The PDK used here is ASAP7 with modified .lib files: the timing, capacitance and power values were changed, while the .lef, .gds and wire RC files are unchanged. All results below are for the modified .lib, and differ from what the original PDK gives.

File: config.mk
export PLATFORM = asap7
export DESIGN_NAME = lo_ssp_mod
export DESIGN_NICKNAME = d
export VERILOG_FILES = /design/src/rtl/lo_pkg.sv /design/src/rtl/lo_byte_fifo.sv /design/src/rtl/lo_ssp_mod.sv
export SDC_FILE = /design/constraint.sdc
export NUM_CORES = 1
export LEC_CHECK = 0
export BUFFER_PORTS_ARGS = -buffer_cell BUFx4_ASAP7_75t_R
export CAP_MARGIN = 15
export CELL_PAD_IN_SITES_DETAIL_PLACEMENT = 1
export CELL_PAD_IN_SITES_GLOBAL_PLACEMENT = 1
export CORE_ASPECT_RATIO = 0.6
export CORE_MARGIN = 1.5
export CORE_UTILIZATION = 46
export CORNER = TC
export DETAILED_ROUTE_END_ITERATION = 10
export PLACE_DENSITY = 0.75
export SYNTH_ARGS = -nofsm -noshare
export SYNTH_HDL_FRONTEND = slang
export SYNTH_HIERARCHICAL = 1
export SYNTH_MINIMUM_KEEP_SIZE = 0
export SYNTH_SLANG_ARGS = --single-unit
export TC_NLDM_LIB_FILES = /design/modified/asap7sc7p5t_AO_RVT_TT_nldm_211120.lib /design/modified/asap7sc7p5t_INVBUF_RVT_TT_nldm_220122.lib /design/modified/asap7sc7p5t_OA_RVT_TT_nldm_211120.lib /design/modified/asap7sc7p5t_SIMPLE_RVT_TT_nldm_211120.lib /design/modified/asap7sc7p5t_SEQ_RVT_TT_nldm_220123.lib
export TNS_END_PERCENT = 1
File: constraint.sdc
# times in ps, capacitances in fF
create_clock -name pck0 -period 610 [get_ports pck0]
set_input_delay 61 -clock pck0 [delete_from_list [all_inputs] [get_ports pck0]]
set_output_delay 61 -clock pck0 [all_outputs]
set_load 0.5 [all_outputs]
File: src/rtl/lo_pkg.sv
// Shared constants and FSM state types for the LF modulation (ARM -> antenna) path.
package lo_pkg;
  localparam int FIFO_DEPTH   = 4;
  localparam int BIT_PRESCALE = 16;
  localparam int SSP_BITS     = 8;

  typedef enum logic {RX_IDLE, RX_SHIFT} rx_state_e;
  typedef enum logic {TX_IDLE, TX_SEND}  tx_state_e;
endpackage

File: src/rtl/lo_byte_fifo.sv
// Byte FIFO between the SSP receiver and the OOK transmitter; push and pop may share an edge.
module lo_byte_fifo import lo_pkg::*; #(
  parameter  int DEPTH = 4,
  localparam int AW    = $clog2(DEPTH),
  localparam int CW    = AW + 1
) (
  input  logic                clk_i,
  input  logic                rst_i,
  input  logic                push_i,
  input  logic [SSP_BITS-1:0] wdata_i,
  input  logic                pop_i,
  output logic [SSP_BITS-1:0] rdata_o,
  output logic                empty_o,
  output logic [CW-1:0]       count_o
);
  logic [SSP_BITS-1:0] mem_q [DEPTH];
  logic [AW-1:0]       wr_q, rd_q;
  logic [CW-1:0]       cnt_q;
  logic                full, do_pop;

  assign full    = cnt_q == CW'(DEPTH);
  assign empty_o = cnt_q == '0;
  assign count_o = cnt_q;
  assign rdata_o = mem_q[rd_q];
  assign do_pop  = pop_i && !empty_o;

  // Pointers wrap naturally because DEPTH is a power of two.
  always_ff @(posedge clk_i or posedge rst_i) begin
    if (rst_i) begin
      wr_q  <= '0;
      rd_q  <= '0;
      cnt_q <= '0;
      for (int i = 0; i < DEPTH; i++) mem_q[i] <= '0;
    end else begin
      if (push_i) begin
        mem_q[wr_q] <= wdata_i;
        wr_q        <= wr_q + AW'(1);
      end
      if (do_pop) rd_q <= rd_q + AW'(1);
      if (push_i && !do_pop)      cnt_q <= cnt_q + CW'(1);
      else if (do_pop && !push_i) cnt_q <= cnt_q - CW'(1);
    end
  end

  a_no_overflow: assert property (@(posedge clk_i) disable iff (rst_i) !(push_i && full));
endmodule

File: src/rtl/lo_ssp_mod.sv
// SSP master that pulls bytes from the ARM and replays them MSB-first as OOK on pwr_lo.
module lo_ssp_mod #(
  parameter int FIFO_DEPTH   = lo_pkg::FIFO_DEPTH,
  parameter int BIT_PRESCALE = lo_pkg::BIT_PRESCALE
) (
  input  logic       pck0,
  input  logic       reset,
  input  logic       ssp_dout,
  output logic       ssp_clk,
  output logic       ssp_frame,
  output logic       ssp_din,
  input  logic [7:0] divisor,
  input  logic       mod_en,
  output logic       pwr_lo,
  output logic       pwr_hi,
  output logic       pwr_oe1,
  output logic       pwr_oe2,
  output logic       pwr_oe3,
  output logic       pwr_oe4,
  output logic       underrun,
  output logic       dbg
);
  import lo_pkg::*;

  localparam int CW    = $clog2(FIFO_DEPTH) + 1;
  localparam int TMR_W = $clog2(BIT_PRESCALE * 256);

  logic                sclk_q, rx_arm_q;
  rx_state_e           rx_st_q, rx_st_d;
  logic [3:0]          rx_cnt_q, rx_cnt_d;
  logic [SSP_BITS-1:0] rx_sh_q, rx_sh_d;
  tx_state_e           tx_st_q, tx_st_d;
  logic [2:0]          bit_q, bit_d;
  logic [TMR_W-1:0]    tmr_q, tmr_d, bit_len_m1;
  logic [SSP_BITS-1:0] tx_sh_q, tx_sh_d;
  logic                underrun_q, underrun_d;
  logic                push, pop, empty;
  logic [SSP_BITS-1:0] head;
  logic [CW-1:0]       count;

  lo_byte_fifo #(.DEPTH(FIFO_DEPTH)) u_fifo (
    .clk_i(pck0), .rst_i(reset), .push_i(push), .wdata_i(rx_sh_q),
    .pop_i(pop), .rdata_o(head), .empty_o(empty), .count_o(count)
  );

  // Loading the timer at each bit start is what latches divisor per bit.
  assign bit_len_m1 = TMR_W'(BIT_PRESCALE * (int'(divisor) + 1) - 1);

  // sclk_q==0 before an edge marks a rise edge; rx_arm_q holds off the very first rise.
  always_comb begin
    rx_st_d  = rx_st_q;
    rx_cnt_d = rx_cnt_q;
    rx_sh_d  = rx_sh_q;
    push     = 1'b0;
    case (rx_st_q)
      RX_IDLE:
        if (rx_arm_q && !sclk_q && count != CW'(FIFO_DEPTH)) begin
          rx_st_d  = RX_SHIFT;
          rx_cnt_d = '0;
        end
      default:
        if (sclk_q) begin
          rx_sh_d  = {rx_sh_q[SSP_BITS-2:0], ssp_dout};
          rx_cnt_d = rx_cnt_q + 4'd1;
        end else if (rx_cnt_q == 4'd8) begin
          push    = 1'b1;
          rx_st_d = RX_IDLE;
        end
    endcase
  end

  always_comb begin
    tx_st_d    = tx_st_q;
    bit_d      = bit_q;
    tmr_d      = tmr_q;
    tx_sh_d    = tx_sh_q;
    pop        = 1'b0;
    underrun_d = 1'b0;
    case (tx_st_q)
      TX_IDLE:
        if (mod_en && !empty) begin
          pop     = 1'b1;
          tx_st_d = TX_SEND;
          tx_sh_d = head;
          bit_d   = '0;
          tmr_d   = bit_len_m1;
        end
      default:
        if (!mod_en) begin
          tx_st_d = TX_IDLE;
        end else if (tmr_q != '0) begin
          tmr_d = tmr_q - TMR_W'(1);
        end else if (bit_q != 3'd7) begin
          bit_d   = bit_q + 3'd1;
          tx_sh_d = {tx_sh_q[SSP_BITS-2:0], 1'b0};
          tmr_d   = bit_len_m1;
        end else if (!empty) begin
          pop     = 1'b1;
          tx_sh_d = head;
          bit_d   = '0;
          tmr_d   = bit_len_m1;
        end else begin
          tx_st_d    = TX_IDLE;
          underrun_d = 1'b1;
        end
    endcase
  end

  always_ff @(posedge pck0 or posedge reset) begin
    if (reset) begin
      sclk_q     <= 1'b0;
      rx_arm_q   <= 1'b0;
      rx_st_q    <= RX_IDLE;
      rx_cnt_q   <= '0;
      rx_sh_q    <= '0;
      tx_st_q    <= TX_IDLE;
      bit_q      <= '0;
      tmr_q      <= '0;
      tx_sh_q    <= '0;
      underrun_q <= 1'b0;
    end else begin
      sclk_q     <= ~sclk_q;
      rx_arm_q   <= 1'b1;
      rx_st_q    <= rx_st_d;
      rx_cnt_q   <= rx_cnt_d;
      rx_sh_q    <= rx_sh_d;
      tx_st_q    <= tx_st_d;
      bit_q      <= bit_d;
      tmr_q      <= tmr_d;
      tx_sh_q    <= tx_sh_d;
      underrun_q <= underrun_d;
    end
  end

  assign ssp_clk   = sclk_q;
  assign ssp_frame = rx_st_q == RX_SHIFT;
  assign pwr_lo    = (tx_st_q == TX_SEND) & tx_sh_q[SSP_BITS-1];
  assign dbg       = tx_st_q == TX_SEND;
  assign underrun  = underrun_q;
  assign ssp_din   = 1'b0;
  assign pwr_hi    = 1'b0;
  assign pwr_oe1   = 1'b0;
  assign pwr_oe2   = 1'b0;
  assign pwr_oe3   = 1'b0;
  assign pwr_oe4   = 1'b0;
endmodule

File: asap7_excerpts/config.mk
# Excerpt of asap7/config.mk
# The design's config.mk overrides what is set with ?=.
export DONT_USE_CELLS          = *x1p*_ASAP7* *xp*_ASAP7*
export DONT_USE_CELLS          += SDF* ICG*
export PLACE_DENSITY ?= 0.60
export MIN_ROUTING_LAYER       ?= M2
export MIN_CLK_ROUTING_LAYER   ?= M4
export MAX_ROUTING_LAYER       ?= M7
File: asap7_excerpts/tech.lef
# Excerpt of asap7/lef/asap7_tech_1x_201209.lef
LAYER M1
  TYPE ROUTING ;
  DIRECTION VERTICAL ;
  PITCH 0.036 ;
  WIDTH 0.018 ;
END M1
LAYER M2
  TYPE ROUTING ;
  DIRECTION HORIZONTAL ;
  WIDTH 0.018 ;
  PITCH 0.045 0.036 ;
END M2
LAYER M3
  TYPE ROUTING ;
  DIRECTION VERTICAL ;
  PITCH 0.036 ;
  WIDTH 0.018 ;
END M3
LAYER M4
  TYPE ROUTING ;
  DIRECTION HORIZONTAL ;
  PITCH 0.048 ;
  WIDTH 0.024 ;
END M4
LAYER M5
  TYPE ROUTING ;
  DIRECTION VERTICAL ;
  PITCH 0.048 ;
  WIDTH 0.024 ;
END M5
LAYER M6
  TYPE ROUTING ;
  DIRECTION HORIZONTAL ;
  PITCH 0.064 ;
  WIDTH 0.032 ;
END M6
LAYER M7
  TYPE ROUTING ;
  DIRECTION VERTICAL ;
  PITCH 0.064 ;
  WIDTH 0.032 ;
  TYPE ROUTING ;
  DIRECTION VERTICAL ;
END M7
# Excerpt of asap7/lef/asap7sc7p5t_28_R_1x_220121a.lef
SITE asap7sc7p5t
  CLASS CORE ;
  SIZE 0.054 BY 0.270 ;
END asap7sc7p5t
File: asap7_excerpts/setRC.tcl
# Excerpt of asap7/setRC.tcl
# Resistance in kohm and capacitance in fF, per um of wire. Final timing uses extracted values instead.
set_layer_rc -layer M2 -resistance 4.62311E-02 -capacitance 1.84542E-01
set_layer_rc -layer M3 -resistance 3.63251E-02 -capacitance 1.53955E-01
set_layer_rc -layer M4 -resistance 2.03083E-02 -capacitance 1.89434E-01
set_layer_rc -layer M5 -resistance 1.93005E-02 -capacitance 1.71593E-01
set_layer_rc -layer M6 -resistance 1.18619E-02 -capacitance 1.76146E-01
set_layer_rc -layer M7 -resistance 1.25311E-02 -capacitance 1.47030E-01
set_wire_rc -signal -resistance 3.23151E-02 -capacitance 1.73323E-01
set_wire_rc -clock -resistance 5.13971E-02 -capacitance 1.44549E-01
File: asap7_excerpts/modified/cells.lib
/* Modified .lib (not the original ASAP7 values) */
/* Excerpt of the modified library that the flow read. Cells: for some kinds of gate, the type with
   the most total area after synthesis. It also covers part of the worst setup path after synthesis.
   Some of that path's arcs have their delay table, with only the index points near the path's slews
   and loads. Where several tables fit an arc's edges, the slowest sets its delay; tables that set
   no delay on this path are left out. Further tables are examples, with their first few index
   points only. All files have the units and conditions of the first. Other cells, attributes and
   tables are omitted. */
/* /design/modified/asap7sc7p5t_AO_RVT_TT_nldm_211120.lib (modified) */
library (asap7sc7p5t_AO_RVT_TT_nldm_211120) {
  delay_model : table_lookup;
  capacitive_load_unit (1,ff);
  leakage_power_unit : "1pW";
  time_unit : "1ps";
  voltage_unit : "1V";
  nom_voltage : 0.7;
  lu_table_template (delay_template_7x7_x1) {
    variable_1 : input_net_transition;
    variable_2 : total_output_net_capacitance;
  }
  cell (AO21x1_ASAP7_75t_R) {
    area : 0.08748;
    leakage_power () {
      value : 144.386;
    }
    pin (Y) {
      direction : output;
      function : "(A1 * A2) + (B)";
      max_capacitance : 46.08;
      timing () {
        related_pin : "A2";
        timing_sense : positive_unate;
        timing_type : combinational;
        cell_fall (delay_template_7x7_x1) {
          index_1 ("5, 10");
          index_2 ("0.72, 1.44, 2.88");
          values ( \
            "16.2534, 18.8476, 23.3454", \
            "17.476, 20.0733, 24.4816" \
          );
        }
      }
    }
    pin (A1) {
      direction : input;
      capacitance : 0.572706;
      rise_capacitance : 0.572706;
      fall_capacitance : 0.563903;
    }
    pin (A2) {
      direction : input;
      capacitance : 0.587121;
      rise_capacitance : 0.587121;
      fall_capacitance : 0.586698;
    }
    pin (B) {
      direction : input;
      capacitance : 0.587859;
      rise_capacitance : 0.581445;
      fall_capacitance : 0.587859;
    }
  }
}
/* /design/modified/asap7sc7p5t_INVBUF_RVT_TT_nldm_220122.lib (modified) */
library (asap7sc7p5t_INVBUF_RVT_TT_nldm_211120) {
  lu_table_template (delay_template_7x7_x1) {
    variable_1 : input_net_transition;
    variable_2 : total_output_net_capacitance;
  }
  cell (BUFx2_ASAP7_75t_R) {
    area : 0.0729;
    leakage_power () {
      value : 297.409;
    }
    pin (Y) {
      direction : output;
      function : "A";
      max_capacitance : 92.16;
      timing () {
        related_pin : "A";
        timing_sense : positive_unate;
        timing_type : combinational;
        cell_fall (delay_template_7x7_x1) {
          index_1 ("5, 10");
          index_2 ("1.44, 2.88, 5.76");
          values ( \
            "11.4508, 13.341, 16.6039", \
            "12.4957, 14.3993, 17.6626" \
          );
        }
      }
    }
    pin (A) {
      direction : input;
      capacitance : 0.491537;
      rise_capacitance : 0.491537;
      fall_capacitance : 0.491492;
    }
  }
  cell (INVx1_ASAP7_75t_R) {
    area : 0.04374;
    leakage_power () {
      value : 73.6687;
    }
    pin (Y) {
      direction : output;
      function : "!A";
      max_capacitance : 46.08;
      timing () {
        related_pin : "A";
        timing_sense : negative_unate;
        timing_type : combinational;
        cell_rise (delay_template_7x7_x1) {
          index_1 ("5, 10");
          index_2 ("0.72, 1.44");
          values ( \
            "5.11129, 7.28253", \
            "6.43753, 8.59577" \
          );
        }
      }
    }
    pin (A) {
      direction : input;
      capacitance : 0.818305;
      rise_capacitance : 0.818305;
      fall_capacitance : 0.817934;
    }
  }
}
/* /design/modified/asap7sc7p5t_OA_RVT_TT_nldm_211120.lib (modified) */
library (asap7sc7p5t_OA_RVT_TT_nldm_211120) {
  lu_table_template (delay_template_7x7_x1) {
    variable_1 : input_net_transition;
    variable_2 : total_output_net_capacitance;
  }
  power_lut_template (power_template_7x7_x1) {
    variable_1 : input_transition_time;
    variable_2 : total_output_net_capacitance;
  }
  cell (OA21x2_ASAP7_75t_R) {
    area : 0.10206;
    leakage_power () {
      value : 252.507;
    }
    pin (Y) {
      direction : output;
      function : "(A1 * B) + (A2 * B)";
      max_capacitance : 92.16;
      timing () {
        related_pin : "A1";
        timing_sense : positive_unate;
        timing_type : combinational;
        cell_rise (delay_template_7x7_x1) {
          index_1 ("5, 10, 20");
          index_2 ("1.44, 2.88");
          values ( \
            "16.6176, 19.523", \
            "17.8158, 20.7193", \
            "20.4237, 23.2831" \
          );
        }
      }
      internal_power () {
        related_pin : "B";
        when : "(!A1 * A2)";
        rise_power (power_template_7x7_x1) {
          index_1 ("5, 10");
          index_2 ("1.44, 2.88, 5.76");
          values ( \
            "0.164767, 0.172729, 0.180807", \
            "0.161254, 0.168976, 0.177261" \
          );
        }
      }
    }
    pin (A1) {
      direction : input;
      capacitance : 0.604606;
      rise_capacitance : 0.596388;
      fall_capacitance : 0.604606;
    }
    pin (A2) {
      direction : input;
      capacitance : 0.637531;
      rise_capacitance : 0.636477;
      fall_capacitance : 0.637531;
    }
    pin (B) {
      direction : input;
      capacitance : 0.624193;
      rise_capacitance : 0.624193;
      fall_capacitance : 0.615971;
    }
  }
}
/* /design/modified/asap7sc7p5t_SIMPLE_RVT_TT_nldm_211120.lib (modified) */
library (asap7sc7p5t_SIMPLE_RVT_TT_nldm_211120) {
  lu_table_template (delay_template_7x7_x1) {
    variable_1 : input_net_transition;
    variable_2 : total_output_net_capacitance;
  }
  power_lut_template (power_template_7x7_x1) {
    variable_1 : input_transition_time;
    variable_2 : total_output_net_capacitance;
  }
  cell (AND3x4_ASAP7_75t_R) {
    area : 0.20412;
    pin (Y) {
      direction : output;
      function : "(A * B * C)";
      max_capacitance : 184.32;
      timing () {
        related_pin : "C";
        timing_sense : positive_unate;
        timing_type : combinational;
        cell_rise (delay_template_7x7_x1) {
          index_1 ("20, 40");
          index_2 ("2.88, 5.76, 11.52");
          values ( \
            "26.5305, 30.1159, 36.0852", \
            "29.3678, 32.9804, 38.9479" \
          );
        }
      }
    }
    pin (A) {
      direction : input;
      capacitance : 0.994911;
      rise_capacitance : 0.993495;
      fall_capacitance : 0.994911;
    }
    pin (B) {
      direction : input;
      capacitance : 0.952843;
      rise_capacitance : 0.952843;
      fall_capacitance : 0.916372;
    }
    pin (C) {
      direction : input;
      capacitance : 0.984791;
      rise_capacitance : 0.984791;
      fall_capacitance : 0.947261;
    }
  }
  cell (AND4x1_ASAP7_75t_R) {
    area : 0.10206;
    leakage_power () {
      value : 143.719;
    }
    pin (Y) {
      direction : output;
      function : "(A * B * C * D)";
      max_capacitance : 46.08;
    }
    pin (A) {
      direction : input;
      capacitance : 0.59462;
      rise_capacitance : 0.593463;
      fall_capacitance : 0.59462;
    }
    pin (B) {
      direction : input;
      capacitance : 0.552521;
      rise_capacitance : 0.552521;
      fall_capacitance : 0.541169;
    }
    pin (C) {
      direction : input;
      capacitance : 0.549304;
      rise_capacitance : 0.549304;
      fall_capacitance : 0.53609;
    }
    pin (D) {
      direction : input;
      capacitance : 0.567779;
      rise_capacitance : 0.567779;
      fall_capacitance : 0.554802;
    }
  }
  cell (NAND2x1_ASAP7_75t_R) {
    area : 0.08748;
    leakage_power () {
      value : 111.307;
    }
    pin (Y) {
      direction : output;
      function : "(!A) + (!B)";
      max_capacitance : 46.08;
      timing () {
        related_pin : "A";
        timing_sense : negative_unate;
        timing_type : combinational;
        cell_rise (delay_template_7x7_x1) {
          index_1 ("5, 10, 20");
          index_2 ("0.72, 1.44, 2.88");
          values ( \
            "10.1696, 13.0745, 18.7403", \
            "11.8506, 14.8509, 20.4979", \
            "15.4357, 18.3794, 24.0963" \
          );
        }
      }
      internal_power () {
        related_pin : "B";
        rise_power (power_template_7x7_x1) {
          index_1 ("5, 10");
          index_2 ("0.72, 1.44, 2.88");
          values ( \
            "0.298598, 0.310476, 0.320097", \
            "0.286851, 0.296157, 0.306922" \
          );
        }
      }
    }
    pin (A) {
      direction : input;
      capacitance : 1.14861;
      rise_capacitance : 1.14861;
      fall_capacitance : 1.10661;
    }
    pin (B) {
      direction : input;
      capacitance : 1.14878;
      rise_capacitance : 1.14706;
      fall_capacitance : 1.14878;
    }
  }
  cell (NOR2x1_ASAP7_75t_R) {
    area : 0.08748;
    leakage_power () {
      value : 140.327;
    }
    pin (Y) {
      direction : output;
      function : "(!A * !B)";
      max_capacitance : 46.08;
    }
    pin (A) {
      direction : input;
      capacitance : 0.89121;
      rise_capacitance : 0.857731;
      fall_capacitance : 0.89121;
    }
    pin (B) {
      direction : input;
      capacitance : 0.90529;
      rise_capacitance : 0.90529;
      fall_capacitance : 0.903092;
    }
  }
  cell (NOR2x2_ASAP7_75t_R) {
    area : 0.1458;
    pin (Y) {
      direction : output;
      function : "(!A * !B)";
      max_capacitance : 92.16;
      timing () {
        related_pin : "A";
        timing_sense : negative_unate;
        timing_type : combinational;
        cell_fall (delay_template_7x7_x1) {
          index_1 ("5, 10, 20, 40");
          index_2 ("1.44, 2.88, 5.76");
          values ( \
            "6.48446, 8.32167, 11.8571", \
            "7.7313, 9.55037, 13.1159", \
            "10.054, 12.1552, 15.7364", \
            "13.3592, 16.2136, 20.7154" \
          );
        }
      }
    }
    pin (A) {
      direction : input;
      capacitance : 1.7184;
      rise_capacitance : 1.65775;
      fall_capacitance : 1.7184;
    }
    pin (B) {
      direction : input;
      capacitance : 1.82524;
      rise_capacitance : 1.82524;
      fall_capacitance : 1.81873;
    }
  }
  cell (OR4x1_ASAP7_75t_R) {
    area : 0.10206;
    leakage_power () {
      value : 145.676;
    }
    pin (Y) {
      direction : output;
      function : "(A) + (B) + (C) + (D)";
      max_capacitance : 46.08;
      timing () {
        related_pin : "A";
        timing_sense : positive_unate;
        timing_type : combinational;
        cell_rise (delay_template_7x7_x1) {
          index_1 ("5, 10, 20");
          index_2 ("0.72, 1.44, 2.88");
          values ( \
            "11.0671, 13.581, 18.3559", \
            "12.4569, 14.9589, 19.7382", \
            "14.8472, 17.3506, 22.1361" \
          );
        }
      }
    }
    pin (A) {
      direction : input;
      capacitance : 0.655793;
      rise_capacitance : 0.655793;
      fall_capacitance : 0.651748;
    }
    pin (B) {
      direction : input;
      capacitance : 0.60704;
      rise_capacitance : 0.595181;
      fall_capacitance : 0.60704;
    }
    pin (C) {
      direction : input;
      capacitance : 0.602555;
      rise_capacitance : 0.590732;
      fall_capacitance : 0.602555;
    }
    pin (D) {
      direction : input;
      capacitance : 0.623955;
      rise_capacitance : 0.610271;
      fall_capacitance : 0.623955;
    }
  }
  cell (TIEHIx1_ASAP7_75t_R) {
    area : 0.04374;
    leakage_power () {
      value : 0.955748;
    }
    pin (H) {
      direction : output;
      function : "1";
    }
  }
  cell (XNOR2x2_ASAP7_75t_R) {
    area : 0.16038;
    leakage_power () {
      value : 439.959;
    }
    pin (Y) {
      direction : output;
      function : "(A * B) + (!A * !B)";
      max_capacitance : 92.16;
      timing () {
        related_pin : "B";
        timing_sense : negative_unate;
        timing_type : combinational;
        when : "!A";
        cell_rise (delay_template_7x7_x1) {
          index_1 ("5, 10, 20");
          index_2 ("1.44, 2.88");
          values ( \
            "26.7909, 29.9282", \
            "28.2505, 31.3669", \
            "31.0861, 34.226" \
          );
        }
      }
    }
    pin (A) {
      direction : input;
      capacitance : 1.01156;
      rise_capacitance : 1.00713;
      fall_capacitance : 1.01156;
    }
    pin (B) {
      direction : input;
      capacitance : 0.977962;
      rise_capacitance : 0.977962;
      fall_capacitance : 0.869201;
    }
  }
}
/* /design/modified/asap7sc7p5t_SEQ_RVT_TT_nldm_220123.lib (modified) */
library (asap7sc7p5t_SEQ_RVT_TT_nldm_220123) {
  lu_table_template (delay_template_7x7) {
    variable_1 : input_net_transition;
    variable_2 : total_output_net_capacitance;
  }
  power_lut_template (passive_power_template_7x1) {
    variable_1 : input_transition_time;
  }
  cell (DFFASRHQNx1_ASAP7_75t_R) {
    area : 0.37908;
    leakage_power () {
      value : 357.808;
    }
    pin (QN) {
      direction : output;
      function : "IQN";
      max_capacitance : 46.08;
      timing () {
        related_pin : "CLK";
        timing_sense : non_unate;
        timing_type : rising_edge;
        cell_rise (delay_template_7x7) {
          index_1 ("5, 10, 20");
          index_2 ("2.88, 5.76");
          values ( \
            "42.251, 51.4207", \
            "43.3748, 52.545", \
            "45.561, 54.7281" \
          );
        }
      }
    }
    pin (CLK) {
      direction : input;
      capacitance : 0.402722;
      rise_capacitance : 0.402722;
      fall_capacitance : 0.401154;
      internal_power () {
        when : "(!D * !RESETN * !SETN * !QN)";
        rise_power (passive_power_template_7x1) {
          index_1 ("5, 10");
          values ( \
            "0.269684, 0.266749" \
          );
        }
      }
    }
    pin (D) {
      direction : input;
      capacitance : 0.488661;
      rise_capacitance : 0.488661;
      fall_capacitance : 0.486117;
    }
    pin (RESETN) {
      direction : input;
      capacitance : 0.643617;
      rise_capacitance : 0.643617;
      fall_capacitance : 0.641472;
    }
    pin (SETN) {
      direction : input;
      capacitance : 0.939122;
      rise_capacitance : 0.937199;
      fall_capacitance : 0.939122;
    }
    ff (IQN,IQNN) {
      clear : "!SETN";
      clocked_on : "CLK";
      next_state : "!D";
      preset : "!RESETN";
    }
  }
}
Results with the modified .lib:
* Use of the excerpt's cells after synthesis
** Instances and area
- DFFASRHQNx1 :: count 79, area of all instances 29.947 µm²
- OA21x2 :: count 54, area of all instances 5.511 µm²
- NAND2x1 :: count 38, area of all instances 3.324 µm²
- AO21x1 :: count 37, area of all instances 3.237 µm²
- INVx1 :: count 69, area of all instances 3.018 µm²
- NOR2x1 :: count 22, area of all instances 1.925 µm²
- BUFx2 :: count 23, area of all instances 1.677 µm²
- AND4x1 :: count 15, area of all instances 1.531 µm²
- OR4x1 :: count 10, area of all instances 1.021 µm²
- XNOR2x2 :: count 3, area of all instances 0.481 µm²
- NOR2x2 :: count 2, area of all instances 0.292 µm²
- AND3x4 :: count 1, area of all instances 0.204 µm²
- TIEHIx1 :: count 2, area of all instances 0.087 µm²
- other types (28) :: count 118, area of all instances 13.326 µm²
- all cells :: count 473, area of all instances 65.581 µm²

* Slew, load and delay along the worst setup path after synthesis
No wires, ideal clock.
** Start of the path
- Kind :: register to register
- Clock arrival at the launching flip-flop :: 0.0 ps
** Arcs
- DFFASRHQNx1 :: arc CLK -> QN, edge in and out rise -> rise, slew at the input 0.0 ps, fanout 5, load capacitance 4.05 fF, cell delay 44.9 ps
- AND4x1 :: arc B -> Y, edge in and out rise -> rise, slew at the input 31.9 ps, fanout 4, load capacitance 2.65 fF, cell delay 37.2 ps
- AND3x4 :: arc C -> Y, edge in and out rise -> rise, slew at the input 26.6 ps, fanout 8, load capacitance 4.80 fF, cell delay 29.9 ps
- AO221x2 :: arc B2 -> Y, edge in and out rise -> rise, slew at the input 16.0 ps, fanout 3, load capacitance 2.75 fF, cell delay 29.5 ps
- BUFx3 :: arc A -> Y, edge in and out rise -> rise, slew at the input 18.0 ps, fanout 10, load capacitance 7.92 fF, cell delay 18.1 ps
- NOR2x2 :: arc A -> Y, edge in and out rise -> fall, slew at the input 16.9 ps, fanout 4, load capacitance 2.78 fF, cell delay 11.2 ps
- AND2x2 :: arc A -> Y, edge in and out fall -> fall, slew at the input 14.5 ps, fanout 1, load capacitance 0.49 fF, cell delay 18.1 ps
- BUFx2 :: arc A -> Y, edge in and out fall -> fall, slew at the input 5.9 ps, fanout 8, load capacitance 5.40 fF, cell delay 16.4 ps
- AND2x2 :: arc B -> Y, edge in and out fall -> fall, slew at the input 13.9 ps, fanout 1, load capacitance 0.59 fF, cell delay 17.3 ps
- AO21x1 :: arc A2 -> Y, edge in and out fall -> fall, slew at the input 6.2 ps, fanout 1, load capacitance 0.87 fF, cell delay 17.1 ps
- XNOR2x2 :: arc B -> Y, edge in and out fall -> rise, slew at the input 9.3 ps, fanout 1, load capacitance 0.49 fF, cell delay 26.0 ps
** At the end point
- Data arrival time :: 265.6 ps
- Data required time :: 597.8 ps
- Setup slack :: 332.2 ps

Results with the modified .lib:
==> impl_metrics.env <==
export IMPL_status="complete, no violations"
export IMPL_synth_top_flop_cell="DFFASRHQNx1"
export IMPL_avgSynthCellArea_um2=0.1386
export IMPL_final_nets=554
export IMPL_start_util_pct=47.83
export IMPL_filler_cell_count=946
export IMPL_grt_ovfl_total=0
export IMPL_cts_tree="built"
export IMPL_clock_skew_ps=2.915
export IMPL_diodes=0
export IMPL_cts_setup_buffers=0
export IMPL_insertion_delay_ps=37
export IMPL_viasPerCell=7.188
export IMPL_ctsHoldBuffers=0
export IMPL_port_buffers=16
export IMPL_cts_resized=0
export IMPL_hold_violations=0
export IMPL_multi_input_area_um2=28.68
export IMPL_grt_pass1_vias=4188
export IMPL_worst_slew_pin_slew_ps=235.1
export IMPL_die_y_um=12.25
export IMPL_gp_congestion=0.5711
export IMPL_crit_fanout=23
export IMPL_path_class="reg2reg"
export IMPL_yosys_warnings=33
export IMPL_grt_max_degree=41
export IMPL_critPathLaunchType="flop"
export IMPL_synthCells=473
export IMPL_p_leak_nw=68.83
export IMPL_coreArea_um2=137.1
export IMPL_drc=0
export IMPL_ys_ff_latch=79
export IMPL_cp_arrival_ps=382
export IMPL_max_stage_delay_ps=86
export IMPL_yosysSeqAreaShare_pct=45.66
export IMPL_slowest_stage="NAND2x1"
export IMPL_drt_first_pass_iters=4
export IMPL_drtAntennaViolNets=0
export IMPL_cts_root_buf="BUFx4"
export IMPL_netlist_area_um2=65.58
export IMPL_die_area_um2=225.5
export IMPL_power_density_mw_per_mm2=9342
export IMPL_die_w_um=18.41
export IMPL_drtIter0Drc=114
export IMPL_cap_violations=0
export IMPL_path_cells="INVx1 > NAND2x1 > AND2x2 > AND2x2 > AO21x1 > XNOR2x2"
export IMPL_final_core_util_pct=51.59
export IMPL_final_max_slew_viol_count=0
export IMPL_async_reset_ff_share_pct=100.0
export IMPL_cp_end_kind="flop"
export IMPL_max_slew_margin_rel_pct=26.54
export IMPL_rsz0062_at_grt="false"
export IMPL_finalWorstPathRequiredPeriod_ps=350.9
export IMPL_path_common_cell="AND2x2"
export IMPL_seq_area_um2=29.95
export IMPL_rows=33
export IMPL_drive_gt1_share_pct=22.49
export IMPL_dp_hpwl_um=927.3
export IMPL_cts_buffers=9
export IMPL_clk_pin_slew_ps=15
export IMPL_cts_sinks=79
export IMPL_whs_ps=39.57
export IMPL_postRouteWirelength_um=1271
export IMPL_max_clock_path_buffers=2
export IMPL_pin_count=23
export IMPL_max_clock_freq_mhz=2850
export IMPL_worstPathRequired_ps=641
export IMPL_wl_per_cell_um=2.073
export IMPL_setup_viol=0
export IMPL_hp_class="reg2reg"
export IMPL_irDropWorstVdd_mv=2.714
export IMPL_area_growth_pct=7.870
export IMPL_grt_use_total_pct=7.046
export IMPL_htreeDepth=3
export IMPL_grt_pass1_wl_um=2104
export IMPL_vias=4406
export IMPL_ys_types=41
export IMPL_timing_final_crit_share_pct=57.53
export IMPL_tns_ps=0
worst paths after layout:
kind | startpoint | end | slack [ps] | depth (start not counted)
worst max-delay path | dbg | u_fifo/count_o[0] | 259 | 6
worst min-delay path | u_fifo/mem_q[17] | u_fifo/mem_q[17] | 40 | 1
worst max register to register | dbg | u_fifo/count_o[0] | 259 | 6
worst min register to register | u_fifo/mem_q[17] | u_fifo/mem_q[17] | 40 | 1
max in group asynchronous | reset | u_fifo/mem_q[6] | 479 | 2
min in group asynchronous | reset | u_fifo/count_o[2] | 90 | 2
report_power, final:
part | total [W] | switching, W | internal, W
combinational | 0.000262 | 0.000124 | 0.000138
sequential | 0.000285 | 0.0000784 | 0.000207
clock | 0.000114 | 0.0000469 | 0.0000666
total | 0.000661 | 0.000249 | 0.000411
layout by cell type (no fill, tap or decap), types with 5 or more instances in the layout:
| cell type | n |
|---|---|
| TIEHIx1 | 80 |
| DFFASRHQNx1 | 79 |
| INVx1 | 69 |
| OA21x2 | 54 |
| NAND2x1 | 38 |
| AO21x1 | 37 |
| BUFx4 | 25 |
| NOR2x1 | 22 |
| AOI21x1 | 19 |
| AND4x1 | 15 |
| AND3x1 | 14 |
| OR3x1 | 11 |
| AND2x2 | 10 |
| OR4x1 | 10 |
| OA211x2 | 8 |
| TIELOx1 | 6 |
| OAI21x1 | 5 |
| AO32x1 | 5 |
critical path, delay by kind of cell (launching register included):
kind / cells / cell delay, ps
buffers and inverters: 1 / 51
XOR/XNOR: 1 / 33
AO/OA/AOI/OAI: 1 / 17
flip-flops: 1 / 85
AND/OR/NAND/NOR: 3 / 154
routing by layer:
layer | vias up | wire [um] | track usage (%)
M1 | 1625 | - | -
M7 | - | 0 | 0
M2 | 2561 | 580 | 18.30
M6 | 0 | 0 | 0
M5 | 0 | 20 | 1.031
M3 | 192 | 563 | 12.87
M4 | 28 | 107 | 2.298
cell families after synthesis:
group	share of synthesized area (%)
compound gates	23.28
simple gates	19.21
buf+inv	10.40
flops	45.66
xor+xnor	1.245
other cells	0.2001
layout make-up:
| class | count | area share, % |
|---|---|---|
| multi-input combinational | 279 | 40.54 |
| tap | 66 | 2.721 |
| clock inverter | 2 | 0.1649 |
| sequential | 79 | 42.33 |
| clock buffer | 14 | 2.185 |
| timing repair buffer | 16 | 2.308 |
| tie | 86 | 5.317 |
| inverter | 71 | 4.431 |
Yosys cell counts, types with 2 or more instances:
library cell	count	area share (%)
AND2x2	10	1.3
AND3x1	14	1.9
AND4x1	15	2.3
AND5x1	3	0.53
AO21x1	37	4.9
AO221x1	3	0.67
AO32x1	5	0.89
AOI21x1	19	3.4
AOI22x1	3	0.67
BUFx2	23	2.6
BUFx3	9	1.2
BUFx4f	3	0.53
BUFx6f	6	1.3
DFFASRHQNx1	79	46
INVx1	69	4.6
INVx2	2	0.18
NAND2x1	38	5.1
NOR2x1	22	2.9
NOR2x2	2	0.44
OA211x2	8	1.4
OA21x2	54	8.4
OA22x2	3	0.67
OAI21x1	5	0.89
OR2x2	2	0.27
OR3x1	11	1.5
OR4x1	10	1.6
TIEHIx1	2	0.13
XNOR2x2	3	0.73
through the flow:
| step | instance area [um^2] | worst slack [ps] | power (W) | std cells |
|---|---|---|---|---|
| final | 70.74 | 259.1 | 0.0006609 | 613 |
| after global routing | 70.74 | 240.4 | 0.0006873 | 613 |
| after CTS | 70.74 | 259.5 | 0.0006632 | 613 |
| after detailed placement | 69.08 | 261.3 | 0.0005498 | 597 |
| after global placement | 69.08 | 270.3 | 0.0005448 | 597 |
| after floorplan | 69.21 | 332.2 | 0.0005462 | 556 |
flip-flops by register name (all words and copies together), names as in the netlist, 2 cells and up:
name and cells:
u_fifo/mem_q 32, rx_cnt_q 4, u_fifo/wr_q 2, tmr_q 12, u_fifo/count_o 3, tx_sh_q 8
bit_q 3, rx_sh_q 8, u_fifo/rd_q 2
Power figures use the tool's default switching activity.
